==> src/rtl/rs_enc_lfsr.sv <==
// Streaming systematic RS(K+4,K) encoder over GF(2^8): message passthrough, then 4 LFSR parity bytes.
// Optional single-symbol error injector on the output, enabled by RS_ENC_ERRINJ_EN.
`timescale 1ns/1ps

module gf2m8_multi (
  input  logic [7:0] i_x,
  input  logic [7:0] i_y,
  output logic [7:0] o_z_c
);
  logic [7:0] w_sh;
  logic [7:0] w_acc;

  // Shift-and-add product reduced by x^8+x^4+x^3+x^2+1
  always_comb begin
    w_sh  = i_x;
    w_acc = 8'h00;
    for (int i = 0; i < 8; i++) begin
      if (i_y[i]) w_acc = w_acc ^ w_sh;
      w_sh = {w_sh[6:0], 1'b0} ^ (w_sh[7] ? 8'h1d : 8'h00);
    end
    o_z_c = w_acc;
  end
endmodule

module rs_enc_lfsr #(
  parameter int unsigned K     = 251,
  parameter int unsigned CNT_W = 8
) (
  input  logic             clk,
  input  logic             rstn,
  input  logic             s_valid,
  input  logic [7:0]       s_data,
  output logic             s_ready,
  output logic             m_valid,
  output logic [7:0]       m_data,
  output logic             m_last,
  input  logic             m_ready,
`ifdef RS_ENC_ERRINJ_EN
  input  logic             err_ena,
  input  logic [CNT_W-1:0] err_idx,
  input  logic [7:0]       err_pat,
`endif
  output logic             enc_done
);
  localparam int unsigned SYM_W = 8;
  localparam int unsigned NPAR  = 4;

  typedef enum logic {ST_DATA = 1'b0, ST_PAR = 1'b1} state_t;

  state_t           r_state, w_state_nx;
  logic [CNT_W-1:0] r_cnt, w_cnt_nx;
  logic [SYM_W-1:0] r_p0, r_p1, r_p2, r_p3;
  logic [SYM_W-1:0] w_p0_nx, w_p1_nx, w_p2_nx, w_p3_nx;
  logic [SYM_W-1:0] r_m_data, w_m_data_nx;
  logic             r_m_valid, w_m_valid_nx;
  logic             r_m_last, w_m_last_nx;
  logic             r_enc_done, w_enc_done_nx;
  logic             w_load_ok, w_s_ready, w_accept;
  logic [SYM_W-1:0] w_fb, w_fb_g3, w_fb_g2, w_fb_g1, w_fb_g0, w_inj;

  assign w_load_ok = ~r_m_valid | m_ready;
  assign w_s_ready = (r_state == ST_DATA) & w_load_ok;
  assign w_accept  = s_valid & w_s_ready;
  assign w_fb      = s_data ^ r_p3;

  // Feedback taps: g(x) = x^4 + 0x0f x^3 + 0x36 x^2 + 0x78 x + 0x40
  gf2m8_multi u_g3 (.i_x(w_fb), .i_y(8'h0f), .o_z_c(w_fb_g3));
  gf2m8_multi u_g2 (.i_x(w_fb), .i_y(8'h36), .o_z_c(w_fb_g2));
  gf2m8_multi u_g1 (.i_x(w_fb), .i_y(8'h78), .o_z_c(w_fb_g1));
  gf2m8_multi u_g0 (.i_x(w_fb), .i_y(8'h40), .o_z_c(w_fb_g0));

`ifdef RS_ENC_ERRINJ_EN
  logic             r_err_ena, w_first, w_ena_use;
  logic [CNT_W-1:0] r_err_idx, w_idx_use, w_pos;
  logic [SYM_W-1:0] r_err_pat, w_pat_use;

  // Settings are live on the first message byte, then held for the rest of the codeword
  assign w_first   = w_accept & (r_cnt == '0);
  assign w_ena_use = w_first ? err_ena : r_err_ena;
  assign w_idx_use = w_first ? err_idx : r_err_idx;
  assign w_pat_use = w_first ? err_pat : r_err_pat;
  assign w_pos     = (r_state == ST_DATA) ? r_cnt : r_cnt + CNT_W'(K);
  assign w_inj     = (w_ena_use && (w_pos == w_idx_use)) ? w_pat_use : '0;

  always_ff @(posedge clk or negedge rstn) begin
    if (!rstn) begin
      r_err_ena <= 1'b0;
      r_err_idx <= '0;
      r_err_pat <= '0;
    end else if (w_first) begin
      r_err_ena <= err_ena;
      r_err_idx <= err_idx;
      r_err_pat <= err_pat;
    end
  end
`else
  assign w_inj = '0;
`endif

  always_ff @(posedge clk or negedge rstn) begin
    if (!rstn) begin
      r_state    <= ST_DATA;
      r_cnt      <= '0;
      r_p0       <= '0;
      r_p1       <= '0;
      r_p2       <= '0;
      r_p3       <= '0;
      r_m_data   <= '0;
      r_m_valid  <= 1'b0;
      r_m_last   <= 1'b0;
      r_enc_done <= 1'b0;
    end else begin
      r_state    <= w_state_nx;
      r_cnt      <= w_cnt_nx;
      r_p0       <= w_p0_nx;
      r_p1       <= w_p1_nx;
      r_p2       <= w_p2_nx;
      r_p3       <= w_p3_nx;
      r_m_data   <= w_m_data_nx;
      r_m_valid  <= w_m_valid_nx;
      r_m_last   <= w_m_last_nx;
      r_enc_done <= w_enc_done_nx;
    end
  end

  always_comb begin
    w_state_nx    = r_state;
    w_cnt_nx      = r_cnt;
    w_p0_nx       = r_p0;
    w_p1_nx       = r_p1;
    w_p2_nx       = r_p2;
    w_p3_nx       = r_p3;
    w_m_data_nx   = r_m_data;
    w_m_valid_nx  = r_m_valid & ~m_ready;
    w_m_last_nx   = r_m_last & ~m_ready;
    w_enc_done_nx = r_m_valid & m_ready & r_m_last;
    case (r_state)
      ST_DATA: begin
        if (w_accept) begin
          w_p3_nx      = r_p2 ^ w_fb_g3;
          w_p2_nx      = r_p1 ^ w_fb_g2;
          w_p1_nx      = r_p0 ^ w_fb_g1;
          w_p0_nx      = w_fb_g0;
          w_m_data_nx  = s_data ^ w_inj;
          w_m_valid_nx = 1'b1;
          w_m_last_nx  = 1'b0;
          if (r_cnt == CNT_W'(K - 1)) begin
            w_cnt_nx   = '0;
            w_state_nx = ST_PAR;
          end else begin
            w_cnt_nx = r_cnt + CNT_W'(1);
          end
        end
      end
      ST_PAR: begin
        // Parity drains highest degree first by shifting the remainder register
        if (w_load_ok) begin
          w_m_data_nx  = r_p3 ^ w_inj;
          w_m_valid_nx = 1'b1;
          w_p3_nx      = r_p2;
          w_p2_nx      = r_p1;
          w_p1_nx      = r_p0;
          w_p0_nx      = '0;
          if (r_cnt == CNT_W'(NPAR - 1)) begin
            w_m_last_nx = 1'b1;
            w_cnt_nx    = '0;
            w_state_nx  = ST_DATA;
            w_p3_nx     = '0;
            w_p2_nx     = '0;
            w_p1_nx     = '0;
          end else begin
            w_m_last_nx = 1'b0;
            w_cnt_nx    = r_cnt + CNT_W'(1);
          end
        end
      end
      default: w_state_nx = ST_DATA;
    endcase
  end

  assign s_ready  = w_s_ready;
  assign m_valid  = r_m_valid;
  assign m_data   = r_m_data;
  assign m_last   = r_m_last;
  assign enc_done = r_enc_done;
endmodule

==> config.mk <==
export PLATFORM = asap7
export DESIGN_NAME = rs_enc_lfsr
export DESIGN_NICKNAME = d
export VERILOG_FILES = /design/src/rtl/rs_enc_lfsr.sv
export SDC_FILE = /design/constraint.sdc
export NUM_CORES = 1
export LEC_CHECK = 0
export BUFFER_PORTS_ARGS = -buffer_cell BUFx3_ASAP7_75t_R
export CAP_MARGIN = 30
export CORE_UTILIZATION = 50
export CORNER = BC
export CTS_CLUSTER_SIZE = 24
export DETAILED_ROUTE_END_ITERATION = 10
export PLACE_DENSITY = 0.77
export SETUP_SLACK_MARGIN = 40.0
export SLEW_MARGIN = 10
export SYNTH_ARGS = -nofsm -noshare
export SYNTH_HDL_FRONTEND = slang
export SYNTH_SLANG_ARGS = --single-unit
export TNS_END_PERCENT = 30
==> constraint.sdc <==
# times in ps, capacitances in fF
create_clock -name clk -period 280 [get_ports clk]
set_clock_uncertainty 20 [all_clocks]
set_input_delay 42 -clock clk [delete_from_list [all_inputs] [get_ports clk]]
set_output_delay 42 -clock clk [all_outputs]
set_load 3 [all_outputs]
==> reports/summary.md, run 1 <==
Global routing finished with a remaining overflow of 0. The post-synthesis average cell area was 0.153 sq um. For the total setup violations reported at the end of the flow, the log shows 0.

Measured along the x axis, the die boundary spans 12.1 um. The tools report the M3 wirelength from detailed routing as 492 um. Detailed routing placed a total of 69 um of wire on M4. In this run the static leakage power is 0.0337 uW.

The core region is 97.1 sq um. Ranked by instance count, the synthesized netlist is headed by XNOR2x2_ASAP7_75t_R (58), DFFASRHQNx1_ASAP7_75t_R (52), INVx1_ASAP7_75t_R (32). STA classifies the critical path startpoint as a flip-flop.

After synthesis, the share of flip-flops with an asynchronous set or reset is 100%. The mapped netlist covers 50.6 sq um. By instance count, the leading cell after synthesis is XNOR2x2_ASAP7_75t_R. In this run, distinct cell masters in the synthesized netlist total 28. The placed wire-length estimate is 621 um, and the average vias per placed instance is 6.68.

Grouping stages by cell kind, the critical path spends the most delay in XOR/XNOR gates. Counting buffers and inverters, the worst setup path is 7 cells deep. The first TritonRoute pass finished after 3 iterations.

Net count of the finished layout: 445. Ranked by total cell area, the synthesized netlist is headed by DFFASRHQNx1_ASAP7_75t_R (39%), XNOR2x2_ASAP7_75t_R (18%), OA21x2_ASAP7_75t_R (4.2%), XOR2x2_ASAP7_75t_R (4.1%), AOI21x1_ASAP7_75t_R (3.9%). The count of max-cap constraint violations is 0. The type of the tightest min-delay check is input pin to flip-flop. The sum of routed wire length over all layers is 906 um, and the combinational share of power is 64.8%.

Overall power consumption after layout is estimated at 1330 uW. The synthesis-stage register bit count came out at 52. Among all flip-flop cells after synthesis, the most frequent one is DFFASRHQNx1_ASAP7_75t_R. In this run the tool buffered the top-level ports with 23 buffer cells. DFFASRHQNx1_ASAP7_75t_R takes more of the synthesized area than any other cell. The wire length per cell after detailed routing is 1.79 um, and the total internal power is 861 uW. The first global-routing pass estimated 1.48 mm of wire. Derived from the worst setup path, the maximum achievable clock frequency is 3.80 GHz. CTS saw 52 sinks. After layout, the worst path uses 94.0% of the clock period. TritonCTS built the clock tree. STA classifies the critical path endpoint as a flip-flop.

At the end of routability-driven placement, the weighted congestion stood at 0.555. The die area came out at 145 sq um. At the later pin of the worst-skew pair, clock insertion delay measures 43 ps.

The relative slew slack is 61.2%. The signal on the critical path passes through XNOR2x2 > XNOR2x2 > XOR2x2 > XOR2x1 > XNOR2x1 > AND4x1 > AO221x2. The logs give 331 for the instance count of the mapped netlist and 290 ps for the required time of the critical path. The count of final max-slew check failures is 0, and the share of cells above drive strength 1 is 42.4%. Sequential cells burn 24.8% of the power. The number of primary I/O pins came out at 24.

The cell type with the highest occurrence count on the critical path is XNOR2x2_ASAP7_75t_R. The buffer depth of the longest clock path is 2. For the pin with the worst max-slew slack, the measured transition is 124 ps. The number of warning messages in the yosys log came out at 1. IR analysis of the VDD net gives a maximum drop of 7.75 mV. The number of cells on the worst hold path is 4, and the layout overhead on the synthesized area is 18.1%.

The cell depth of the worst flop-to-flop path came out at 7. The tools report the TritonCTS buffer count as 5. The routed layout has 3379 vias. For the post-cts gate resize count, the log shows 0.

CTS placed an instance of BUFx2_ASAP7_75t_R at the clock tree root. Number of standard-cell rows in the floorplan: 36. Setup repair after global routing could not meet its margin everywhere.

For this run, design rule violations remaining after detail routing come to 0. The number of antenna cells inserted was 0; the number of buffers and inverters on the critical path was 0. Net switching is 35.1% of the power. Sequential cells were found to cover 38.9% of the synthesized design area. On the worst path, the slowest cell contributes a delay of 49 ps. Data arrives at the worst endpoint at 273 ps. Global routing used 7.63% of the available tracks across all layers.

In this run the remaining antenna-violating nets after routing total 0. The power per cell area is 22200 nW/um^2, and the share of the synthesized area in the top cell type is 38.9%. The critical path is of the flip-flop to flip-flop type.

The largest individual stage delay along the critical path comes from the cell DFFASRHQNx1_ASAP7_75t_R. Clock slew at the register clock pins of the worst setup and hold paths: 36 ps. The worst-path maximum fanout was 4; the M2 wire length was 326 um. The detailed router finished its first iteration with 76 violations. The number of endpoints with negative hold slack in the final report is 0.

The flow ran to the end, and the final reports show no timing, DRC or antenna violations. The highest metal layer carrying signal wires in the routed design is M5. The clock period could shrink to 263 ps. The number of global-route vias before repair is 3120. Pin count of the biggest net entering global routing: 53.

In this run the number of H-tree levels came out at 2. The tools report the power share of the clock group as 10.4%. The analysis attributes to net switching a power of 465 uW.

The effective utilization at floorplan is 52.1%. The final total negative setup slack is 0 ps, and the die extent in y is 12.1 um.
## flip-flops by register name, summed over array words and instances (netlist names)
name / flops
m_data: 8
r_state: 1
r_p2: 8
m_valid: 1
enc_done: 1
m_last: 1
r_p1: 8
r_p0: 8
r_p3: 8
r_cnt: 8
## layout by cell type (no fill, tap or decap), drive strengths merged, types with 5 or more instances in the layout
cell,netlist,final
AND4,5,5
OAI21,6,6
AOI21,17,17
AO21,7,7
BUF,15,66
OR2,5,5
NAND2,22,22
DFFASRHQN,52,52
OR3,15,15
INV,32,33
OAI22,7,7
OA21,21,21
XNOR2,60,60
AND2,6,6
AND3,13,13
TIEHI,1,52
OA211,12,12
AO221,7,7
XOR2,14,14
## layout make-up
class	instances	area (sq um)
clock buffer	7	0.612
clock inverter	1	0.0875
fill	475	37.3
inverter	32	1.40
multi-input combinational	231	28.4
sequential	52	19.7
tap	72	2.10
tie	52	2.27
timing repair buffer	59	5.22
## layer usage
| layer | global-route usage, % | vias up |
|---|---|---|
| M2 | 17.4 | 1928 |
| M1 | - | 1261 |
| M7 | 0 | - |
| M5 | 1.52 | 0 |
| M6 | 0 | 0 |
| M3 | 16.5 | 174 |
| M4 | 1.55 | 16 |
## power groups by stage
stage	sequential [uW]	combinational, uW	clock [uW]
6_report	329	859	138
2_1_floorplan	333	707	0
4_1_cts	330	818	139
3_5_place_dp	339	773	0
5_1_grt	334	884	144
3_3_place_gp	337	770	0
## worst paths after layout
| path | slack (ps) | endpoint | from |
|---|---|---|---|
| max | 17 | r_p3[4] | r_p3[3] |
| min | 1 | m_data[0] | s_data[0] |
| max reg2reg | 17 | r_p3[4] | r_p3[3] |
| min reg2reg | 20 | m_data[0] | m_data[0] |
| max in group asynchronous | 203 | r_p0[2] | rstn |
| min in group asynchronous | 2 | m_data[4] | rstn |
## per-stage QoR
| stage | std cells | area [sq um] | setup WS [ps] | hold WS [ps] | utilization [%] |
|---|---|---|---|---|---|
| after global routing | 506 | 59.8 | 11.2 | 0.288 | 61.6 |
| after floorplan | 382 | 52.9 | 17.3 | 5.10 | - |
| after detailed placement | 469 | 56.5 | 3.93 | 19.5 | 58.2 |
| final | 506 | 59.8 | 16.8 | 1.04 | 61.6 |
| after global placement | 469 | 56.5 | 7.28 | 19.3 | 58.2 |
| after CTS | 496 | 58.9 | 18.3 | 0.916 | 60.7 |
## worst register-to-register path, stage by stage, from the launching register on
cell	delay, ps
DFFASRHQNx1_ASAP7_75t_R	49
XNOR2x2_ASAP7_75t_R	28
XNOR2x2_ASAP7_75t_R	32
XOR2x2_ASAP7_75t_R	31
XOR2x1_ASAP7_75t_R	28
XNOR2x1_ASAP7_75t_R	23
AND4x1_ASAP7_75t_R	24
AO221x2_ASAP7_75t_R	17
## cells by family (layout without fill, tap and decap cells)
group	count (synthesis)	count (layout)	synth area share (%)
AOI/OAI and AO/OA	82	82	19.0
xor gates and xnor gates	74	74	23.5
buffers and inverters	47	99	4.93
DFF	52	52	38.9
other	1	52	0.0864
and+or+nand+nor	75	75	13.5
## repair_timing
action,in CTS,in global routing
setup buffers,15,10
hold buffers,4,0
pin swaps,9,14
hold endpoints to repair,52,0
setup endpoints to repair,20,31
Note: power is estimated with default switching activity, not from simulation.
==> run 2, diff against run 1 <==
--- a/config.mk
+++ b/config.mk
@@ -11,7 +11,7 @@
 export CORNER = BC
 export CTS_CLUSTER_SIZE = 24
 export DETAILED_ROUTE_END_ITERATION = 10
-export PLACE_DENSITY = 0.77
+export PLACE_DENSITY = 0.73
 export SETUP_SLACK_MARGIN = 40.0
 export SLEW_MARGIN = 10
 export SYNTH_ARGS = -nofsm -noshare
==> run 2 against run 1 <==
Against the previous run: the run now ends with negative hold slack unresolved; sequential share of layout area about the same; hold slack worse by 6.1 ps; fmax rose by 1.5%; register-to-register slack gained 4 ps.
==> reports/summary.md, run 2 (synthesized netlist as in run 1, its figures left out) <==
The flow ran to the end, but the final reports show violations. The checks that failed: negative hold slack. Setup repair after global routing could not meet its margin everywhere. The buffer depth of the longest clock path came out at 2 (unchanged). The placed wire-length estimate is 634 um (+2.1%).

TritonCTS buffer count: 5 (unchanged). The sum of routed wire length over all layers came out at 919 um (+1.4%). The tools report the area of the core region as 97.1 sq um (unchanged). The wire length per cell after detailed routing is 1.82 um (+1.4%), and the die extent in y is 12.1 um (unchanged).

Type of the tightest min-delay check: input pin to asynchronous set/reset pin. The post-route non-filler standard cell count was 506 (unchanged); the worst hold margin was -5.09 ps (-6.13 ps). The number of buffers and inverters on the critical path was 0 (unchanged). Leakage power: 0.0336 uW (-0.25%). The maximum ir drop on the vdd rail is 6.12 mV (-21%), and the slew at the pin closest to its max-slew limit is 139 ps (+15.2 ps).

STA classifies the critical path endpoint as a flip-flop. First-iteration detailed-routing DRC count: 69 (-9.2%). The global placer's final weighted congestion is 0.567 (+2.3%), and the net count of the finished layout is 445 (unchanged).

TritonCTS built the clock tree. The logs give 44 ps (about the same) for the clock latency reported for the late side of the worst-skew pair and 332 um (+1.8%) for the M2 wire length. The power per cell area is 22000 nW/um^2 (-0.70%). The number of global-route vias before repair was 3148 (+0.90%). STA classifies the critical path startpoint as a flip-flop. The total of buffers placed on input and output ports works out to 23 (unchanged). Number of placed cells counting well taps: 470 (+0.21%).

In the layout the commonest cells are XNOR2x2_ASAP7_75t_R (58), DFFASRHQNx1_ASAP7_75t_R (52), TIEHIx1_ASAP7_75t_R (52), BUFx3_ASAP7_75t_R (52), INVx1_ASAP7_75t_R (32). Required time of the critical path: 294 ps (+4 ps). Broken down by cell family, the worst path's largest delay share belongs to XOR/XNOR gates. The maximum clock rate is 3.86 GHz (+1.5%). The share of cells above drive strength 1 was 42.4% (unchanged).

The maximum cell stage delay along the critical path was 52 ps (+3 ps); the M4 wire length was 65 um (-5.8%). H-tree depth: 2 (unchanged). Worst-path maximum fanout: 4 (unchanged). Walking the worst path, the cells encountered are XNOR2x1 > XNOR2x2 > XOR2x2 > XOR2x1 > XNOR2x1 > AND4x1 > AO221x2.

Number of endpoints with negative hold slack in the final report: 4 (+4). The horizontal die dimension works out to 12.1 um (unchanged). Among all stages on the critical path, the largest delay is contributed by DFFASRHQNx1_ASAP7_75t_R. Relative slew slack: 56.5% (-4.7 points).

Among the stages of the critical path, the cell type that occurs most often is XNOR2x1_ASAP7_75t_R. The layout overhead on the synthesized area works out to 17.9%. The tools report the total global routing overflow as 0 (unchanged).

The logs give 0 (unchanged) for the count of max-cap constraint violations and 3341 (-1.1%) for the count of vias placed by the detailed router. The most common library cell in the layout ignoring fill and taps was XNOR2x2_ASAP7_75t_R. The number of standard-cell rows in the floorplan was 36 (unchanged); the all-layer global routing usage was 7.86% (+0.24 points).

The clock slew at the register clock pins of the worst setup and hold paths is 36 ps (about the same). The run gives 52 (unchanged) as the sink count of the clock tree. For the post-cts gate resize count, the log shows 0 (unchanged). The number of search-and-repair iterations in the first detailed-routing pass came out at 2 (-1). The run gives 273 ps (about the same) as the worst path arrival time. The global-route wire length before repair is 1.51 mm (+1.8%), and the pin count of the biggest net entering global routing is 53 (unchanged).

For the M3 wirelength from detailed routing, the log shows 500 um (+1.6%). The tools report the remaining number of nets flagged by the antenna check after routing as 0 (unchanged). The effective utilization at floorplan is 52.1% (unchanged), and the post-route total power is 1320 uW (-0.82%). The tools report the number of antenna cells inserted as 0 (unchanged). By startpoint and endpoint, the worst setup path is classified as flip-flop to flip-flop. The average vias per placed instance is 6.60 (-1.1%), and the portion of the clock cycle consumed by the worst path in the final layout is 92.6% (-1.4 points). The count of final max-slew check failures came out at 0 (unchanged). The number of primary I/O pins came out at 24 (unchanged). The minimum period implied by the final worst setup slack is 259 ps (-3.97 ps), and the total setup violations reported at the end of the flow is 0 (unchanged). The final total negative setup slack was 0 ps (unchanged); the DRC violation count after routing was 0 (unchanged). The tools report the cell at the root of the clock tree as BUFx2_ASAP7_75t_R. The die area was 145 sq um (unchanged).
run 2: final timing paths:
check                      startpoint   endpoint  slack [ps]  cells past startpoint
setup / recovery              r_p3[7]    r_p3[4]          21                      7
hold / removal                   rstn    r_p3[6]          -5                      2
hold reg to reg             m_data[5]  m_data[5]          20                      1
max in group asynchronous        rstn    r_state         202                      2
min in group clk            s_data[2]  m_data[2]           1                      4
setup reg to reg              r_p3[7]    r_p3[4]          21                      7
run 2: power by group:
part	switching, uW	internal (uW)
Clock	94.3	45.9
Combinational	321	525
Sequential	49.5	280
Total	465	851
run 2: through the flow:
stage          hold WS, ps  utilization (%)  worst slack (ps)  area (sq um)
2_1_floorplan         5.10                -              17.3          52.9
3_3_place_gp          19.2             58.3              10.4          56.6
3_5_place_dp          19.3             58.3              6.42          56.6
4_1_cts              0.106             60.5              19.8          58.8
5_1_grt             -0.195             61.5              15.6          59.7
6_report             -5.09             61.5              20.8          59.7
run 2: area by class of cell:
cell class,instances,area (sq um)
repair buffers,59,5.13
inverters,32,1.40
well taps,72,2.10
tie cells,52,2.27
clock inverters,2,0.175
multi-input cells,231,28.4
flip-flops and latches,52,19.7
clock buffers,6,0.539
fillers,512,37.4
run 2: per-layer routing:
layer | vias to the layer above | part of all wire, % | global-route usage (%)
M1 | 1262 | - | -
M2 | 1899 | 36 | 16.9
M3 | 161 | 54 | 17.6
M4 | 19 | 7.1 | 1.41
M5 | 0 | 2.3 | 1.94
M6 | 0 | 0 | 0
M7 | - | 0 | 0
run 2: repair_timing:
item	4_1_cts	5_1_grt
setup buffers	13	9
pin swaps	6	5
hold buffers	4	2
gates cloned	0	0
endpoints found under the setup margin	20	31
endpoints found under the hold margin	56	2
run 2: worst register-to-register path: stages, from the launching register on:
cell	delay [ps]
DFFASRHQNx1_ASAP7_75t_R	52
XNOR2x1_ASAP7_75t_R	24
XNOR2x2_ASAP7_75t_R	34
XOR2x2_ASAP7_75t_R	30
XOR2x1_ASAP7_75t_R	27
XNOR2x1_ASAP7_75t_R	22
AND4x1_ASAP7_75t_R	24
AO221x2_ASAP7_75t_R	17
==> run 3, diff against run 2 <==
--- a/config.mk
+++ b/config.mk
@@ -7,11 +7,13 @@
 export LEC_CHECK = 0
 export BUFFER_PORTS_ARGS = -buffer_cell BUFx3_ASAP7_75t_R
 export CAP_MARGIN = 30
-export CORE_UTILIZATION = 50
+export CORE_UTILIZATION = 60
 export CORNER = BC
 export CTS_CLUSTER_SIZE = 24
 export DETAILED_ROUTE_END_ITERATION = 10
-export PLACE_DENSITY = 0.73
+export MAX_ROUTING_LAYER = M5
+export PLACE_DENSITY = 0.84
+export RECOVER_POWER = 25
 export SETUP_SLACK_MARGIN = 40.0
 export SLEW_MARGIN = 10
 export SYNTH_ARGS = -nofsm -noshare
==> run 3 against run 2 <==
Against the previous run: the flow now finishes without violations; largest power group unchanged; clock power up 4%; combinational power up 0.9%; register-to-register slack worse by 4 ps; wire length down 1.7%; sequential cell count unchanged; non-clock buffer count down 1; sequential power about the same; hold slack better by 7.2 ps.
==> reports/summary.md, run 3 (synthesized netlist as in run 1, its figures left out) <==
The run finished with clean final reports. TritonCTS built the clock tree. From synthesis to final layout, the design area changed by 17.7%. The number of standard-cell rows in the floorplan was 33 (-8.3%); the die extent in y was 11.2 um (-7.3%). For the number of global-route vias before repair, the log shows 3213 (+2.1%). STA classifies the critical path startpoint as a flip-flop.

The relative slew slack came out at 45.0% (-11 points). The slew at the pin closest to its max-slew limit is 176 ps (+36.6 ps). The startpoint identified for the worst register-to-register timing path is r_p3[7].

The smallest setup slack after layout is 16.8 ps (-3.93 ps), and the horizontal die dimension is 11.2 um (-7.3%). The tools report the pin count of the biggest net entering global routing as 53 (unchanged). The buffer depth of the longest clock path was 2 (unchanged).

The wire length per cell after detailed routing is 1.81 um (-0.36%), and the clock latency reported for the late side of the worst-skew pair is 43 ps (about the same). The worst hold path passes through 4 cells. The number of primary I/O pins was 24 (unchanged); the sink count of the clock tree was 52 (unchanged). For the effective utilization at floorplan, the log shows 62.3% (+10 points). The logs give 3 (+1) for the number of search-and-repair iterations in the first detailed-routing pass and 1.49 mm (-1.4%) for the global-route wire length before repair.

Number of antenna cells inserted: 0 (unchanged). The type of the tightest min-delay check is input pin to flip-flop. The tools report the total setup violations reported at the end of the flow as 0 (unchanged). The capturing element type of the critical path was a flip-flop.

The leakage power was 0.0337 uW (+0.31%); the average vias per placed instance was 6.68 (+1.2%). The tools report the post-route total power as 1330 uW (+1.0%). The power per cell area was 22300 nW/um^2 (+1.2%). Worst min-delay path startpoint: s_data[2]. Worst-path maximum fanout: 4 (unchanged). Post-placement setup slack: 4.35 ps (-2.07 ps).

The run gives 287 ps (-6 ps) as the required time of the critical path. The remaining number of nets flagged by the antenna check after routing came out at 0 (unchanged). The count of max-cap constraint violations was 0 (unchanged); the area of the core region was 81.3 sq um (-16%).

The tools report the maximum ir drop on the vdd rail as 6.17 mV (+0.81%). The logs give 0 (-4) for the number of endpoints with negative hold slack in the final report and 0 (unchanged) for the DRC violation count after routing. For the maximum clock rate, the log shows 3.80 GHz (-1.5%). The worst path arrival time was 271 ps (-2 ps); the TritonCTS buffer count was 5 (unchanged). The share of cells above drive strength 1 was 42.3% (-0.13 points); the portion of the clock cycle consumed by the worst path in the final layout was 94.0% (+1.4 points). The M3 wirelength from detailed routing is 495 um (-1.0%), and the net count of the finished layout is 444 (-0.22%). For the die area, the log shows 125 sq um (-14%). Setup repair after global routing could not meet its margin everywhere.

The H-tree depth came out at 2 (unchanged). Total global routing overflow: 0 (unchanged). The run gives 3334 (-0.21%) as the count of vias placed by the detailed router.

The placed wire-length estimate was 624 um (-1.5%). For hold timing, the worst endpoint is m_data[2]. The all-layer global routing usage was 11.9% (+4.0 points). The run gives 0 ps (unchanged) as the final total negative setup slack. For the count of final max-slew check failures, the log shows 0 (unchanged). The setup path with the least slack is of type flip-flop to flip-flop. The total of buffers placed on input and output ports works out to 23 (unchanged). The flop-to-flop setup slack was 17 ps (-4 ps); the cell depth of the worst flop-to-flop path was 8 (+1).

In this run the top signal layer used is M5. The clock slew at the register clock pins of the worst setup and hold paths works out to 35 ps (about the same). The top cell types in the final layout, fill and taps aside, are XNOR2x2_ASAP7_75t_R (58), DFFASRHQNx1_ASAP7_75t_R (52), TIEHIx1_ASAP7_75t_R (52), BUFx3_ASAP7_75t_R (49), INVx1_ASAP7_75t_R (32). The tree is rooted in a BUFx2_ASAP7_75t_R. The run gives 311 um (-6.3%) as the M2 wire length. For the first-iteration detailed-routing DRC count, the log shows 93 (+35%). The library cell used most frequently in the layout, excluding fill and tap cells, is XNOR2x2_ASAP7_75t_R. The logs give 0.595 (+4.9%) for the global placer's final weighted congestion and 74 um (+14%) for the M4 wire length. For the sum of routed wire length over all layers, the log shows 903 um (-1.7%).

In this run the critical register-to-register path is captured at r_p1[0]. The minimum period implied by the final worst setup slack works out to 263 ps (+3.93 ps).
run 3: where the power goes:
group          switching [uW]  internal (uW)  total (uW)  leakage (uW)
clock                    89.1           55.5         145      0.000538
sequential               50.9            280         331       0.00589
combinational             324            529         853        0.0273
run 3: worst max path at each step:
| stage | start | endpoint | cells past startpoint |
|---|---|---|---|
| 5_1_grt | r_p3[7] | r_p1[7] | 7 |
| 2_1_floorplan | r_p3[7] | r_p3[4] | 7 |
| 3_3_place_gp | s_data[7] | r_p3[4] | 8 |
| 6_report | r_p3[7] | r_p1[0] | 8 |
| 4_1_cts | r_p3[7] | r_p1[7] | 7 |
| 3_5_place_dp | s_data[7] | r_p1[7] | 8 |
run 3: critical path: stages, from the launching register on:
cell                     delay [ps]
DFFASRHQNx1_ASAP7_75t_R          52
XNOR2x1_ASAP7_75t_R              23
BUFx3_ASAP7_75t_R                18
XNOR2x2_ASAP7_75t_R              31
XNOR2x2_ASAP7_75t_R              26
XNOR2x2_ASAP7_75t_R              25
AND2x2_ASAP7_75t_R               17
NOR3x1_ASAP7_75t_R               12
AO221x1_ASAP7_75t_R              21
run 3: routing by layer:
metal | global-route usage, % | vias to the layer above
M5 | 2.02 | 0
M7 | - | -
M1 | - | 1260
M6 | - | 0
M3 | 20.4 | 174
M4 | 1.66 | 23
M2 | 19.9 | 1877
run 3: per-stage QoR:
step                      util, %  instance area (sq um)  hold slack [ps]  instances
after global placement       69.4                   56.4             19.0        463
final                        73.3                   59.6             2.16        499
after floorplan                 -                   52.9             5.10        382
after global routing         73.3                   59.6            0.654        499
after detailed placement     69.4                   56.4             19.5        463
after CTS                    72.7                   59.1             1.49        493
run 3: cell type report:
type	instances	area, sq um
fill	373	21.7
multi-input combinational	231	28.4
clock inverter	1	0.0729
timing repair buffer	58	5.16
tap	66	1.92
sequential	52	19.7
clock buffer	7	0.671
tie	52	2.27
inverter	32	1.40
run 3: what timing repair did:
action                                  in CTS  in global routing
resized for setup                            0                  0
pin swaps                                   19                  4
endpoints found under the setup margin      20                 29
hold endpoints to repair                    49                  1
setup buffers                               18                  5
hold buffers                                 4                  1
